### src/rtl/uart_chan_arbiter.sv
// Round-robin arbiter sharing one UART channel register port between two requesters.
// Latches the winning request, runs one channel access at a time, and reports completion, read data or timeout.
module uart_chan_arbiter #(
    parameter int ADDR_W         = 4,
    parameter int DATA_W         = 32,
    parameter int TIMEOUT_CYCLES = 255
) (
    input  logic              clk,
    input  logic              reset,
    input  logic              m0_req,
    input  logic              m0_write,
    input  logic [ADDR_W-1:0] m0_addr,
    input  logic [DATA_W-1:0] m0_wdata,
    output logic              m0_done,
    output logic              m0_err,
    output logic [DATA_W-1:0] m0_rdata,
    input  logic              m1_req,
    input  logic              m1_write,
    input  logic [ADDR_W-1:0] m1_addr,
    input  logic [DATA_W-1:0] m1_wdata,
    output logic              m1_done,
    output logic              m1_err,
    output logic [DATA_W-1:0] m1_rdata,
    output logic              ch_req,
    output logic              ch_write,
    output logic              ch_read,
    output logic [ADDR_W-1:0] ch_addr,
    output logic [DATA_W-1:0] ch_wdata,
    input  logic [DATA_W-1:0] ch_rdata,
    input  logic              ch_ready,
    output logic              busy
);

    typedef enum logic [1:0] {
        IDLE  = 2'd0,
        ISSUE = 2'd1,
        DONE  = 2'd2
    } state_t;

    localparam logic [15:0] CNT_LAST = 16'(TIMEOUT_CYCLES - 1);

    state_t            state;
    state_t            state_next;
    logic              last_grant;
    logic              grant;
    logic              winner;
    logic              any_req;
    logic              lat_write;
    logic [ADDR_W-1:0] lat_addr;
    logic [DATA_W-1:0] lat_wdata;
    logic [15:0]       cnt;
    logic [DATA_W-1:0] res_rdata;
    logic              res_err;

    always_ff @(posedge clk) begin
        if (reset) begin
            state <= IDLE;
        end else begin
            state <= state_next;
        end
    end

    // Under contention the requester that did not win last time goes next.
    always_comb begin
        any_req    = m0_req | m1_req;
        winner     = (m0_req & m1_req) ? ~last_grant : m1_req;
        state_next = state;
        ch_req     = 1'b0;
        ch_write   = 1'b0;
        ch_read    = 1'b0;
        ch_addr    = lat_addr;
        ch_wdata   = lat_wdata;
        busy       = 1'b0;
        m0_done    = 1'b0;
        m0_err     = 1'b0;
        m0_rdata   = '0;
        m1_done    = 1'b0;
        m1_err     = 1'b0;
        m1_rdata   = '0;
        case (state)
            IDLE: begin
                if (any_req) begin
                    state_next = ISSUE;
                end
            end
            ISSUE: begin
                busy     = 1'b1;
                ch_req   = 1'b1;
                ch_write = lat_write;
                ch_read  = ~lat_write;
                if (ch_ready || (cnt == CNT_LAST)) begin
                    state_next = DONE;
                end
            end
            DONE: begin
                busy       = 1'b1;
                state_next = IDLE;
                if (grant) begin
                    m1_done  = 1'b1;
                    m1_err   = res_err;
                    m1_rdata = res_rdata;
                end else begin
                    m0_done  = 1'b1;
                    m0_err   = res_err;
                    m0_rdata = res_rdata;
                end
            end
            default: state_next = IDLE;
        endcase
    end

    // Request fields are captured once at grant so the requester may change them mid-access.
    always_ff @(posedge clk) begin
        if (reset) begin
            last_grant <= 1'b1;
            grant      <= 1'b0;
            lat_write  <= 1'b0;
            lat_addr   <= '0;
            lat_wdata  <= '0;
            cnt        <= '0;
            res_rdata  <= '0;
            res_err    <= 1'b0;
        end else begin
            case (state)
                IDLE: begin
                    cnt <= '0;
                    if (any_req) begin
                        grant <= winner;
                        if (winner) begin
                            lat_write <= m1_write;
                            lat_addr  <= m1_addr;
                            lat_wdata <= m1_wdata;
                        end else begin
                            lat_write <= m0_write;
                            lat_addr  <= m0_addr;
                            lat_wdata <= m0_wdata;
                        end
                    end
                end
                ISSUE: begin
                    if (ch_ready) begin
                        res_rdata <= lat_write ? '0 : ch_rdata;
                        res_err   <= 1'b0;
                    end else if (cnt == CNT_LAST) begin
                        res_rdata <= '0;
                        res_err   <= 1'b1;
                    end else begin
                        cnt <= cnt + 16'd1;
                    end
                end
                DONE: begin
                    last_grant <= grant;
                    cnt        <= '0;
                end
                default: cnt <= '0;
            endcase
        end
    end

endmodule

### config.mk
export PLATFORM = ihp-sg13g2
export DESIGN_NAME = uart_chan_arbiter
export DESIGN_NICKNAME = d
export VERILOG_FILES = /design/src/rtl/uart_chan_arbiter.sv
export SDC_FILE = /design/constraint.sdc
export NUM_CORES = 1
export LEC_CHECK = 0
export BUFFER_PORTS_ARGS = -buffer_cell sg13g2_buf_2
export CORE_AREA = 18 18 162 165
export DETAILED_ROUTE_END_ITERATION = 10
export DIE_AREA = 0 0 180 183
export GPL_TIMING_DRIVEN = 1
export PLACE_DENSITY = 0.74
export SETUP_SLACK_MARGIN = 0.15
export SLEW_MARGIN = 20
export SYNTH_ARGS = -nofsm -noshare
export SYNTH_HDL_FRONTEND = slang
export SYNTH_SLANG_ARGS = --single-unit
export TNS_END_PERCENT = 30
### constraint.sdc
create_clock -name clk -period 3.1 [get_ports clk]
set_input_delay 0.62 -clock clk [delete_from_list [all_inputs] [get_ports clk]]
set_output_delay 0.62 -clock clk [all_outputs]
set_load 0.005 [all_outputs]
## Word-level counts from Yosys, hierarchy flattened

Index checks and enable logic that the tools add are counted.

| word-level totals | value |
|---|---|
| bits in registers | 90 |
| bits of input ports | 111 |
| output and inout bits | 108 |
| logic and storage cells | 59 |

| cells by class | value |
|---|---|
| add/subtract/negate cells | 1 |
| eq/ne operators | 5 |
| multiplexer cells | 28 |
| bitwise logic cells | 7 |
| reduce and logical (&&, ||, !) cells | 9 |

Operator list:

| operator | number |
|---|---|
| two-way mux 32 bit | 8 |
| adder 16 x 1 -> 16 bit (second input constant) | 1 |
| == test 16 x 8 -> 1 bit (second input constant) | 1 |
| two-way mux 1 bit | 16 |
| AND reduction 2 bit | 4 |
| inverter 1 bit | 5 |
| two-way mux 2 bit | 2 |
| two-way mux 4 bit | 1 |
| inequality test 2 bit (second input constant) | 2 |
| case mux 2 bit (2 select lines) | 1 |
| OR reduction 2 bit | 2 |
| == test 2 x 1 -> 1 bit (second input constant) | 1 |
| == test 2 bit (second input constant) | 1 |
| logical NOT 2 bit | 1 |
| nonzero test 2 bit | 1 |
| bitwise AND 1 bit | 1 |
| logical OR 1 bit | 1 |
| OR 1 bit | 1 |

## Longest topological paths before layout

Gate-level depths: netlist of run 1.

| logic depth | value |
|---|---|
| depth in word-level cells | 4 |
| depth in mapped cells | 7 |
| mapped depth without buffers | 5 |

## Worst setup path after synthesis of run 1

OpenSTA, ideal clock, no wires.

| timing | value |
|---|---|
| path type | in2reg |
| start | input ch_ready |
| end | register cnt[15] |
| setup time | 125 ps |
| arrival time | 1,357 ps |
| required time | 2,975 ps |
| slack | 1,617 ps |
| stages | 6 |
| buffers on the path | 2 |
| cell sequence | buf_2 -> nand3b_1 -> buf_1 -> nor4_1 -> nand4_1 -> a21oi_1 |

| between the ends | value |
|---|---|
| cells in the longest elaborated chain, start to end | 2 |

Ends and longest elaborated chain:

| what | line | text |
|---|---|---|
| start: declaration | 30 | `input logic ch_ready,` |
| inverter 1 bit (no line) | n/a |  |
| AND reduction 2 bit (no line) | n/a |  |
| end signal: assignment | 148 | `cnt <= cnt + 16'd1;` |
| end: declaration | 51 | `logic [15:0] cnt;` |

No other way between the ends.
A chain may end at the register's enable or synchronous reset.

## Worst setup path in the final report of run 1

| timing | value |
|---|---|
| start | register state[0] |
| end | output m1_rdata[4] |

| between the ends | value |
|---|---|
| cells in the longest elaborated chain, start to end | 2 |

Ends and longest elaborated chain:

| what | line | text |
|---|---|---|
| start: declaration | 42 | `state_t state;` |
| start signal: assignment | 59 | `state <= state_next;` |
| == test 2 bit | 80 | `case (state)` |
| two-way mux 32 bit | 80 |  |
| end: declaration | 23 | `output logic [DATA_W-1:0] m1_rdata,` |

No other way between the ends.

==> metrics.md, run 1 <==
| Metric | Value |
|---|---|
| Initial core utilization | `44.6%` |
| Initial antenna violation count | `0` |
| Power per cell area | `249 nW/um^2` |
| Metal2 wire length | `11.4 mm` |
| CP top delay family | `buffers and inverters` |
| Status | `complete, but fails checks` |
| Total Routing Usage GR | `8.63%` |
| Tap Cells | `0` |
| Most used cell, CP | `buf_1` |
| GRT overflow | `0` |
| Ys Warns | `1` |
| Crit Path Max Fanout | `7` |
| WL/cell | `21.7 um` |
| Sw Share | `17.5%` |
| Worst skew pair latency | `0.29 ns` |
| Worst Path Arrival | `1.51 ns` |
| Max stage delay on crit path | `0.24 ns` |
| Final hold vios | `0` |
| Main combinational cell family by area after synthesis | `simple AND/OR/NAND/NOR gates` |
| Setup-failing EPs final | `0` |
| Largest net degree at the start of global routing | `17` |
| Sequential area share after synthesis | `47.9%` |
| Synth-to-layout area growth | `37.0%` |
| Synthesized area | `9200 sq um` |
| First DRT Iteration DRCs | `243` |
| Simple-gate share of the synthesized area | `34.0%` |
| Pre-antenna DRT Iters | `5` |
| Setup Buffers After CTS | `0` |
| Metal4 wire len | `134 um` |
| Cell taking the most area after synthesis | `dfrbpq_1` |
| CP endpoint kind | `output port` |
| # hold bufs at CTS | `0` |
| CTS tree | `built` |
| Cell Chain, Critical Path | `nand2b_1 > nor2_1 > buf_1 > buf_1 > buf_1 > and2_1 > buf_2` |
| Achievable Freq | `469 MHz` |
| Mapped Cells | `634` |
| Row cnt | `38` |
| Worst min path class | `flip-flop to flip-flop` |
| Clock Power Share | `35.8%` |
| Compound-Gate Fraction of Synth Area | `8.03%` |
| DPL Wire Length | `17.7 mm` |
| Synth unique cells | `29` |
| DRC | `0` |
| Unrepaired setup endpoints after global routing | `false` |
| I/O pin cnt | `219` |
| Xor/xnor share of the synthesized area | `2.05%` |
| Die W | `180 um` |
| Mux share of post-synthesis cell area | `0%` |
| Startpoint Class | `flip-flop` |
| Static Leak | `0.567 uW` |
| First-pass GRT wire length | `32.8 mm` |
| Register area | `4410 sq um` |
| Relative slew slack | `84.3%` |
| Gpl congestion | `0.600` |
| Synth top area cells | `dfrbpq_1 48%, nor3_1 7.7%, and2_1 6.6%` |
| Net count, final | `1081` |
| Core area | `20600 sq um` |
| Syn Area/Cell | `14.5 sq um` |
| Psw | `549 uW` |
| Full die area | `32900 sq um` |
| Seq pwr share | `54.3%` |
| Tightest Pin Transition | `0.393 ns` |
| Post-Route Setup TNS | `0 ns` |
| Max-slew violation count | `0` |
| Clock tree sinks | `90` |
| Hold_ws | `0.302 ns` |
| Vias in the first global route | `5098` |
| FILL cells | `1141` |
| TritonCTS Buffers | `17` |
| Diodes inserted | `0` |
| Die extent in y | `183 um` |
| Multi-input logic area | `4050 sq um` |
| Total number of vias | `4894` |
| Layout Skew | `0.00420 ns` |
| Post-synth top area share | `47.9%` |
| Fraction of layout cells with a size suffix above 1 | `24.5%` |
| Max-fanout violation count | `1` |
| Critical path type | `flip-flop to output port` |
| Critical-path top delay cell | `nor2_1` |
| Clock Pin Slew Worst Setup and Hold Paths | `0.03 ns` |
| Fin crit share | `68.7%` |
| Vias per std cell | `5.02` |
| Logic pwr share | `9.8%` |
| Clk Tree Root Cell | `buf_8` |
| Pint | `2590 uW` |
| # port buffers | `218` |
| Synthesis-stage register bit count | `90` |
| CP bufs+invs | `4` |
| Max_cap viols | `0` |
| Crit path time final | `2.13 ns` |
| Post-DRT Antenna Nets | `0` |
| Peak VDD IR | `5910 uV` |
| Failing checks | `fanout limit` |
| WL final | `21.2 mm` |
| WP data required | `2.48 ns` |
| Max Root-Sink Buffers | `2` |
| CTS-repair resized insts | `0` |
| H-tree Lvls | `4` |
| Metal3 WL post-DR | `9.67 mm` |
[synth_stat cells]
cell type	number
a21o_1	2
a21oi_1	42
a21oi_2	1
and2_1	67
and3_1	37
buf_1	48
buf_2	3
buf_4	1
buf_8	4
dfrbpq_1	90
inv_1	45
nand2_1	72
nand2b_1	6
nand3_1	5
nand3b_1	2
nand4_1	3
nor2_1	61
nor2b_1	2
nor3_1	78
nor3_2	1
nor4_1	8
nor4_2	1
o21ai_1	35
or2_1	2
or2_2	1
or4_1	3
tiehi	1
xnor2_1	11
xor2_1	2
[metrics by stage]
step	total power, uW	setup WS, ns	area, sq um	std cells	utilization [%]
after detailed placement	2030	1.27	11800	951	57.3
final	3140	0.969	12600	974	61.1
after CTS	3170	0.941	12600	974	61.1
after global placement	2030	1.30	11800	951	57.3
after floorplan	1880	1.62	9840	723	-
after global routing	3260	0.780	12600	974	61.1
[kinds of logic after synthesis]
group,count (synthesis)
simple gates,349
buf+inv,101
compound gates,80
flops,90
other cells,1
xor+xnor,13
[power by group through the flow]
stage,combinational [uW],sequential (uW),clock [uW]
2_1_floorplan,164,1710,0
3_3_place_gp,306,1720,0
3_5_place_dp,310,1720,0
4_1_cts,311,1710,1150
5_1_grt,348,1710,1200
6_report,309,1710,1130
[final timing paths]
kind | from | to | slack, ns | depth (start not counted)
max | state[0]$_SDFFE_PP0P_ | m1_rdata[4] | 0.97 | 7
min reg2reg | res_rdata[15]$_SDFFE_PP0P_ | res_rdata[15]$_SDFFE_PP0P_ | 0.30 | 2
min | res_rdata[15]$_SDFFE_PP0P_ | res_rdata[15]$_SDFFE_PP0P_ | 0.30 | 2
max reg2reg | cnt[1]$_SDFFE_PP0P_ | res_rdata[17]$_SDFFE_PP0P_ | 1.50 | 6
[registers in the layout (all words and copies together), names as in the netlist]
register / flops
cnt: 16
ch_wdata: 32
lat_write: 1
ch_addr: 4
res_err: 1
res_rdata: 32
last_grant: 1
grant: 1
state: 2
[cells in the final DEF (no fill, tap or decap), drive strengths merged, types with 3 or more instances in the layout]
cell	instances
and3	37
inv	51
nor2	61
or4	3
or2	3
buf	301
nand2	72
o21ai	35
nor3	79
dfrbpq	90
and2	67
nand2b	6
tiehi	90
nand3	5
nor4	9
nand4	3
a21oi	43
xnor2	11
[worst reg2reg max path: cells and delay by family (launching register included)]
family | cells | stage delay (ns)
AND/OR/NAND/NOR | 3 | 0.71
AO/OA/AOI/OAI | 1 | 0.11
buffers and inverters | 2 | 0.44
flip-flops | 1 | 0.21
[final cells by class]
type / count / share of cell area [%]
Clock inverter: 6 / 0.259
Multi-Input combinational cell: 442 / 32.2
Inverter: 45 / 1.94
Sequential cell: 90 / 35.0
Clock buffer: 17 / 5.95
Timing Repair Buffer: 284 / 19.5
Tie cell: 90 / 5.19
[routing by layer]
| layer | track usage [%] | vias up | share of wire (%) |
|---|---|---|---|
| Metal1 | - | 2727 | - |
| Metal2 | 21.1 | 2132 | 54 |
| Metal3 | 14.2 | 35 | 46 |
| Metal4 | 0 | 0 | 0.63 |
| Metal5 | 0 | - | 0 |
No activity file was read; power rests on OpenSTA's default activity.
==> run 2, diff against run 1 <==
--- a/config.mk
+++ b/config.mk
@@ -5,12 +5,13 @@
 export SDC_FILE = /design/constraint.sdc
 export NUM_CORES = 1
 export LEC_CHECK = 0
+export ABC_AREA = 1
 export BUFFER_PORTS_ARGS = -buffer_cell sg13g2_buf_2
-export CORE_AREA = 18 18 162 165
+export CORE_AREA = 18 18 157 160
 export DETAILED_ROUTE_END_ITERATION = 10
-export DIE_AREA = 0 0 180 183
+export DIE_AREA = 0 0 175 178
 export GPL_TIMING_DRIVEN = 1
-export PLACE_DENSITY = 0.74
+export PLACE_DENSITY = 0.75
 export SETUP_SLACK_MARGIN = 0.15
 export SLEW_MARGIN = 20
 export SYNTH_ARGS = -nofsm -noshare
==> constraint.sdc (replaced) <==
create_clock -name clk -period 2.2 [get_ports clk]
set_input_delay 0.44 -clock clk [delete_from_list [all_inputs] [get_ports clk]]
set_output_delay 0.44 -clock clk [all_outputs]
set_load 0.005 [all_outputs]
==> run 2 against run 1 <==
Compared with the run above:
- the flow still finishes with violations (fanout limit)
- first-iteration DRC count grew 14%
- clock-buffer cell count is the same
- sequential power up 40%
- critical endpoint is now m0_rdata[24]
- largest cell class unchanged
==> metrics.md, run 2 <==
| Metric | Value |
|---|---|
| Final hold vios | `0` |
| # hold bufs at CTS | `0` |
| Largest net degree at the start of global routing | `17` |
| Hold_ws | `0.290 ns` |
| CTS tree | `built` |
| Worst skew pair latency | `0.29 ns` |
| Critical path type | `flip-flop to output port` |
| Gpl congestion | `0.586` |
| Ys flop type | `dfrbpq_1` |
| Max_cap viols | `0` |
| Total number of vias | `4876` |
| FILL cells | `1073` |
| Commonest non-fill, non-tap cell in the layout | `buf_2` |
| Max-slew violation count | `0` |
| Psw | `791 uW` |
| Cell Chain, Critical Path | `inv_1 > nand2_1 > nor2_1 > inv_1 > buf_1 > buf_1 > nor2_1 > buf_2` |
| # port buffers | `218` |
| Metal2 wire length | `12.7 mm` |
| Vias per std cell | `5.14` |
| Clock Pin Slew Worst Setup and Hold Paths | `0.03 ns` |
| Relative slew slack | `91.0%` |
| I/O pin cnt | `219` |
| Metal3 WL post-DR | `8.72 mm` |
| R2R cell count | `13` |
| First-pass GRT wire length | `33.0 mm` |
| Placed insts | `925` |
| Static Leak | `0.525 uW` |
| Seq pwr share | `54.2%` |
| Synthesized area | `8550 sq um` |
| Failing checks | `fanout limit` |
| TritonCTS Buffers | `17` |
| Layout Skew | `0.0111 ns` |
| Count leader, synth | `nor2_1` |
| Worst Path Arrival | `1.39 ns` |
| Total Routing Usage GR | `9.28%` |
| Power per cell area | `366 nW/um^2` |
| Levels on crit path | `8` |
| Critical-path top delay cell | `dfrbpq_1` |
| WP data required | `1.76 ns` |
| Reg-to-reg setup timing slack | `0.76 ns` |
| Clk Tree Root Cell | `buf_8` |
| Commonest non-fill, non-tap cells in the layout | `219 x buf_2, 94 x nor2_1, 90 x dfrbpq_1, 90 x tiehi, 87 x nand2_1` |
| Pint | `3620 uW` |
| H-tree Lvls | `4` |
| Capture point of the worst reg-to-reg path | `res_rdata[9]$_SDFFE_PP0P_` |
| Post-synth top area share | `51.6%` |
| Crit Path Max Fanout | `8` |
| Synth top area cells | `dfrbpq_1 52%, a21oi_1 8.7%, nor2_1 8.0%` |
| WL/cell | `23.0 um` |
| Crit path time final | `1.83 ns` |
| Sw Share | `18.0%` |
| Core area | `19400 sq um` |
| Vias in the first global route | `4906` |
| Peak VDD IR | `7430 uV` |
| Startpoint Class | `flip-flop` |
| Post-Route Setup TNS | `0 ns` |
| Pre-antenna DRT Iters | `4` |
| Diodes inserted | `0` |
| Mapped Cells | `600` |
| Unrepaired setup endpoints after global routing | `false` |
| Initial core utilization | `44.1%` |
| Cell taking the most area after synthesis | `dfrbpq_1` |
| Max Root-Sink Buffers | `2` |
| Pwr Total | `4410 uW` |
| Full die area | `31200 sq um` |
| Sequential area share after synthesis | `51.6%` |
| Reg-to-reg critical path startpoint | `cnt[1]$_SDFFE_PP0P_` |
| Worst min path class | `flip-flop to flip-flop` |
| Initial antenna violation count | `0` |
| Achievable Freq | `547 MHz` |
| Clock Power Share | `36.2%` |
| Logic pwr share | `9.6%` |
| DRC | `0` |
| End of the critical path | `m0_rdata[24]` |
| CP endpoint kind | `output port` |
| Tap Cells | `0` |
| Post-DRT Antenna Nets | `0` |
| Synth-to-layout area growth | `40.9%` |
| CP bufs+invs | `5` |
| Top Layer Used | `Metal5` |
| Row cnt | `37` |
| Fin cells | `948` |
| Metal4 wire len | `328 um` |
| Tightest Pin Transition | `0.227 ns` |
| Max stage delay on crit path | `0.20 ns` |
| First DRT Iteration DRCs | `276` |
| Synthesis-stage register bit count | `90` |
| Synth unique cells | `24` |
| DPL Wire Length | `17.6 mm` |
| Fraction of layout cells with a size suffix above 1 | `27.6%` |
| CTS-repair resized insts | `0` |
| Most frequent cells after synthesis | `94 x nor2_1, 90 x dfrbpq_1, 87 x nand2_1, 82 x a21oi_1, 71 x o21ai_1` |
| Die extent in y | `178 um` |
| Setup-failing EPs final | `0` |
| GRT overflow | `0` |
| Fin crit share | `83.1%` |
| Ys Warns | `1` |
| Max-fanout violation count | `1` |
| CP top delay family | `buffers and inverters` |
| Setup Buffers After CTS | `0` |
| WL final | `21.8 mm` |
| Net count, final | `1055` |
| CP startpoint | `state[0]$_SDFFE_PP0P_` |
| Die W | `175 um` |
| Final core utilization | `62.1%` |
| Syn Area/Cell | `14.2 sq um` |
| Clock tree sinks | `90` |
| Status | `complete, but fails checks` |
[run 2: cells by family after synthesis]
kind of cell / after synthesis / share of synthesized area, %
other cells: 1 / 0.0849
compound gates: 154 / 16.4
simple gates: 256 / 24.1
buf+inv: 99 / 7.83
flops: 90 / 51.6
[run 2: worst min path at each step]
stage                          startpoint                          to  slack (ns)  depth (start not counted)
2_1_floorplan         cnt[7]$_SDFFE_PP0P_         cnt[7]$_SDFFE_PP0P_        0.27                          2
3_3_place_gp    res_rdata[9]$_SDFFE_PP0P_   res_rdata[9]$_SDFFE_PP0P_        0.28                          2
3_5_place_dp   res_rdata[22]$_SDFFE_PP0P_  res_rdata[22]$_SDFFE_PP0P_        0.29                          2
4_1_cts        res_rdata[22]$_SDFFE_PP0P_  res_rdata[22]$_SDFFE_PP0P_        0.29                          2
5_1_grt                      m0_wdata[10]   ch_wdata[10]$_SDFFE_PP0P_        0.30                          3
6_report       res_rdata[22]$_SDFFE_PP0P_  res_rdata[22]$_SDFFE_PP0P_        0.29                          2
[run 2: per-stage QoR]
stage	cell area [sq um]	worst slack, ns
after CTS	12000	0.330
after global routing	12000	0.165
final	12000	0.372
after floorplan	9190	1.04
after global placement	11300	0.657
after detailed placement	11300	0.631
[run 2: power groups by stage]
stage               Sequential (uW)  Clock (uW)  Combinational [uW]
floorplan                      2400           0                 208
global placement               2400           0                 415
detailed placement             2410           0                 416
CTS                            2390        1630                 421
global route                   2390        1690                 475
finish                         2390        1600                 424
[run 2: area by class of cell]
cell class | instances | area, sq um | share of cell area, %
clock buffer | 17 | 749 | 6.22
clock inverter | 6 | 32.7 | 0.271
inverter | 60 | 341 | 2.83
multi-input combinational | 410 | 3460 | 28.8
sequential | 90 | 4410 | 36.6
tie | 90 | 653 | 5.42
timing repair buffer | 275 | 2390 | 19.9
[run 2: routing by layer]
layer | GRT usage [%] | vias up
Metal4 | 0 | 4
Metal5 | 0 | -
Metal3 | 13.0 | 87
Metal1 | - | 2622
Metal2 | 25.8 | 2163
[run 2: worst min-delay path, delay by kind of cell (launching register included)]
| family | cells | cell delay (ns) |
|---|---|---|
| flip-flops | 1 | 0.17 |
| AO/OA/AOI/OAI | 1 | 0.04 |
| AND/OR/NAND/NOR | 1 | 0.04 |
==> run 3, diff against run 2 <==
--- a/config.mk
+++ b/config.mk
@@ -11,7 +11,7 @@
 export DETAILED_ROUTE_END_ITERATION = 10
 export DIE_AREA = 0 0 175 178
 export GPL_TIMING_DRIVEN = 1
-export PLACE_DENSITY = 0.75
+export PLACE_DENSITY = 0.78
 export SETUP_SLACK_MARGIN = 0.15
 export SLEW_MARGIN = 20
 export SYNTH_ARGS = -nofsm -noshare
==> constraint.sdc (replaced) <==
create_clock -name clk -period 1.55 [get_ports clk]
set_input_delay 0.31 -clock clk [delete_from_list [all_inputs] [get_ports clk]]
set_output_delay 0.31 -clock clk [all_outputs]
set_load 0.005 [all_outputs]
==> run 3 against run 2 <==
Compared with the run above:
- the run still ends with fanout limit unresolved
- critical path depth did not move
- clock-buffer cell count did not move
- hold slack got worse by 0.11 ns
- critical path type unchanged
- largest cell class unchanged
- highest routed layer is now Metal4
==> metrics.md, run 3 (synthesized netlist as in run 2, its figures left out) <==
| Metric | Value |
|---|---|
| Largest net degree at the start of global routing | `17` |
| Initial core utilization | `44.1%` |
| WP data required | `1.24 ns` |
| First-pass GRT wire length | `33.0 mm` |
| Failing checks | `fanout limit` |
| Placed insts | `928` |
| Hold Path Cell Cnt | `2` |
| Pwr Total | `6290 uW` |
| Achievable Freq | `727 MHz` |
| Hold endpoint | `res_rdata[31]$_SDFFE_PP0P_` |
| Fin crit share | `88.8%` |
| Max-slew violation count | `0` |
| # hold bufs at CTS | `0` |
| Row cnt | `37` |
| Layout Skew | `0.00505 ns` |
| Register area | `4410 sq um` |
| Critical-path top delay cell | `dfrbpq_2` |
| Initial antenna violation count | `0` |
| Final hold vios | `0` |
| Status | `complete, but fails checks` |
| TritonCTS Buffers | `17` |
| FILL cells | `1014` |
| Fin cells | `961` |
| Die extent in y | `178 um` |
| WL/cell | `23.5 um` |
| Worst Path Arrival | `1.07 ns` |
| Min-delay src | `reset` |
| Reg-to-reg setup timing slack | `0.32 ns` |
| Total number of vias | `4961` |
| GRT overflow | `0` |
| Clk Tree Root Cell | `buf_8` |
| Net count, final | `1068` |
| Die W | `175 um` |
| CTS tree | `built` |
| Final core utilization | `64.7%` |
| Crit path time final | `1.38 ns` |
| Core area | `19400 sq um` |
| Power per cell area | `501 nW/um^2` |
| Placed Area | `11400 sq um` |
| Critical path type | `flip-flop to output port` |
| I/O pin cnt | `219` |
| CP top delay family | `buffers and inverters` |
| Post-route design area | `12600 sq um` |
| Max Root-Sink Buffers | `2` |
| Tap Cells | `0` |
| Static Leak | `0.507 uW` |
| Clock tree sinks | `90` |
| Vias in the first global route | `4892` |
| DPL Wire Length | `17.7 mm` |
| Multi-input logic area | `3570 sq um` |
| Relative slew slack | `89.1%` |
| Max_cap viols | `0` |
| Setup-failing EPs final | `0` |
| Crit Path Max Fanout | `7` |
| Peak VDD IR | `18400 uV` |
| Diodes inserted | `0` |
| Cell Chain, Critical Path | `inv_4 > nand2_2 > nor2b_2 > inv_4 > buf_16 > buf_16 > nor2_2 > buf_2` |
| Max-fanout violation count | `1` |
| Gpl congestion | `0.584` |
| Total Routing Usage GR | `9.35%` |
| Post-Route Setup TNS | `0 ns` |
| Post-DRT Antenna Nets | `0` |
| Pre-antenna DRT Iters | `4` |
| H-tree Lvls | `4` |
| Tightest Pin Transition | `0.272 ns` |
| DRC | `0` |
| Reg-to-reg critical path startpoint | `cnt[3]$_SDFFE_PP0P_` |
| # port buffers | `218` |
| First DRT Iteration DRCs | `232` |
| Clock Pin Slew Worst Setup and Hold Paths | `0.03 ns` |
| Max stage delay on crit path | `0.19 ns` |
| CP bufs+invs | `5` |
| Capture point of the worst reg-to-reg path | `res_rdata[9]$_SDFFE_PP0P_` |
| Unrepaired setup endpoints after global routing | `true` |
| Startpoint Class | `flip-flop` |
| Worst min path class | `input pin to flip-flop` |
| Worst skew pair latency | `0.29 ns` |
| CP endpoint kind | `output port` |
| R2R cell count | `11` |
| Commonest non-fill, non-tap cells in the layout | `222 x buf_2, 90 x tiehi, 88 x dfrbpq_1, 86 x nand2_1, 82 x a21oi_1` |
| WL final | `22.5 mm` |
| Full die area | `31200 sq um` |
| Fraction of layout cells with a size suffix above 1 | `32.5%` |
| Vias per std cell | `5.16` |
| Synth-to-layout area growth | `46.8%` |
| Commonest non-fill, non-tap cell in the layout | `buf_2` |
## run 3: where the power goes
group,internal [uW],switching (uW),total [uW]
registers,3330,53.3,3390
clock network,1550,709,2260
logic,271,366,637
## run 3: area by class of cell
class                           count  area share (%)
Sequential cell                    90            35.2
Clock buffer                       17            5.97
Clock inverter                      6           0.260
Tie cell                           90            5.20
Multi-Input combinational cell    410            28.5
Inverter                           60            2.85
Timing Repair Buffer              288            22.1
## run 3: repair_timing
item / CTS / global route
pin swaps: 1 / 2
setup buffers: 4 / 6
gates resized for setup: 17 / 39
endpoints found under the setup margin: 66 / 49
## run 3: through the flow
step | setup slack (ns) | hold WS, ns
2_1_floorplan | 0.520 | 0.271
3_3_place_gp | 0.271 | 0.283
3_5_place_dp | 0.223 | 0.286
4_1_cts | 0.149 | 0.177
5_1_grt | 0.0917 | 0.175
6_report | 0.174 | 0.181
## run 3: routing by layer
layer   global-route usage (%)  vias up  wire [um]
Metal5                       0        -          0
Metal4                       0        0        672
Metal3                    13.6       79       9070
Metal2                    25.3     2239      12800
Metal1                       -     2643          -
## run 3: how the worst max path moves through the flow
stage / from / endpoint / slack (ns) / cells past startpoint
final: state[0]$_SDFFE_PP0P_ / m1_rdata[1] / 0.17 / 8
after global routing: state[0]$_SDFFE_PP0P_ / m1_rdata[1] / 0.09 / 8
after CTS: state[0]$_SDFFE_PP0P_ / m1_rdata[18] / 0.15 / 8
after detailed placement: state[0]$_SDFFE_PP0P_ / m1_rdata[18] / 0.22 / 8
after global placement: m0_req / ch_wdata[10]$_SDFFE_PP0P_ / 0.27 / 8
after floorplan: state[0]$_SDFFE_PP0P_ / m1_rdata[10] / 0.52 / 6
## run 3: worst register-to-register path, stage delays in order (launching register included)
cell	delay [ns]
dfrbpq_1	0.21
nand2_1	0.07
inv_1	0.05
nand2_1	0.05
nor2_1	0.08
nand2_2	0.07
nand2_2	0.08
inv_2	0.06
nor2_2	0.06
inv_2	0.09
buf_1	0.16
o21ai_1	0.12
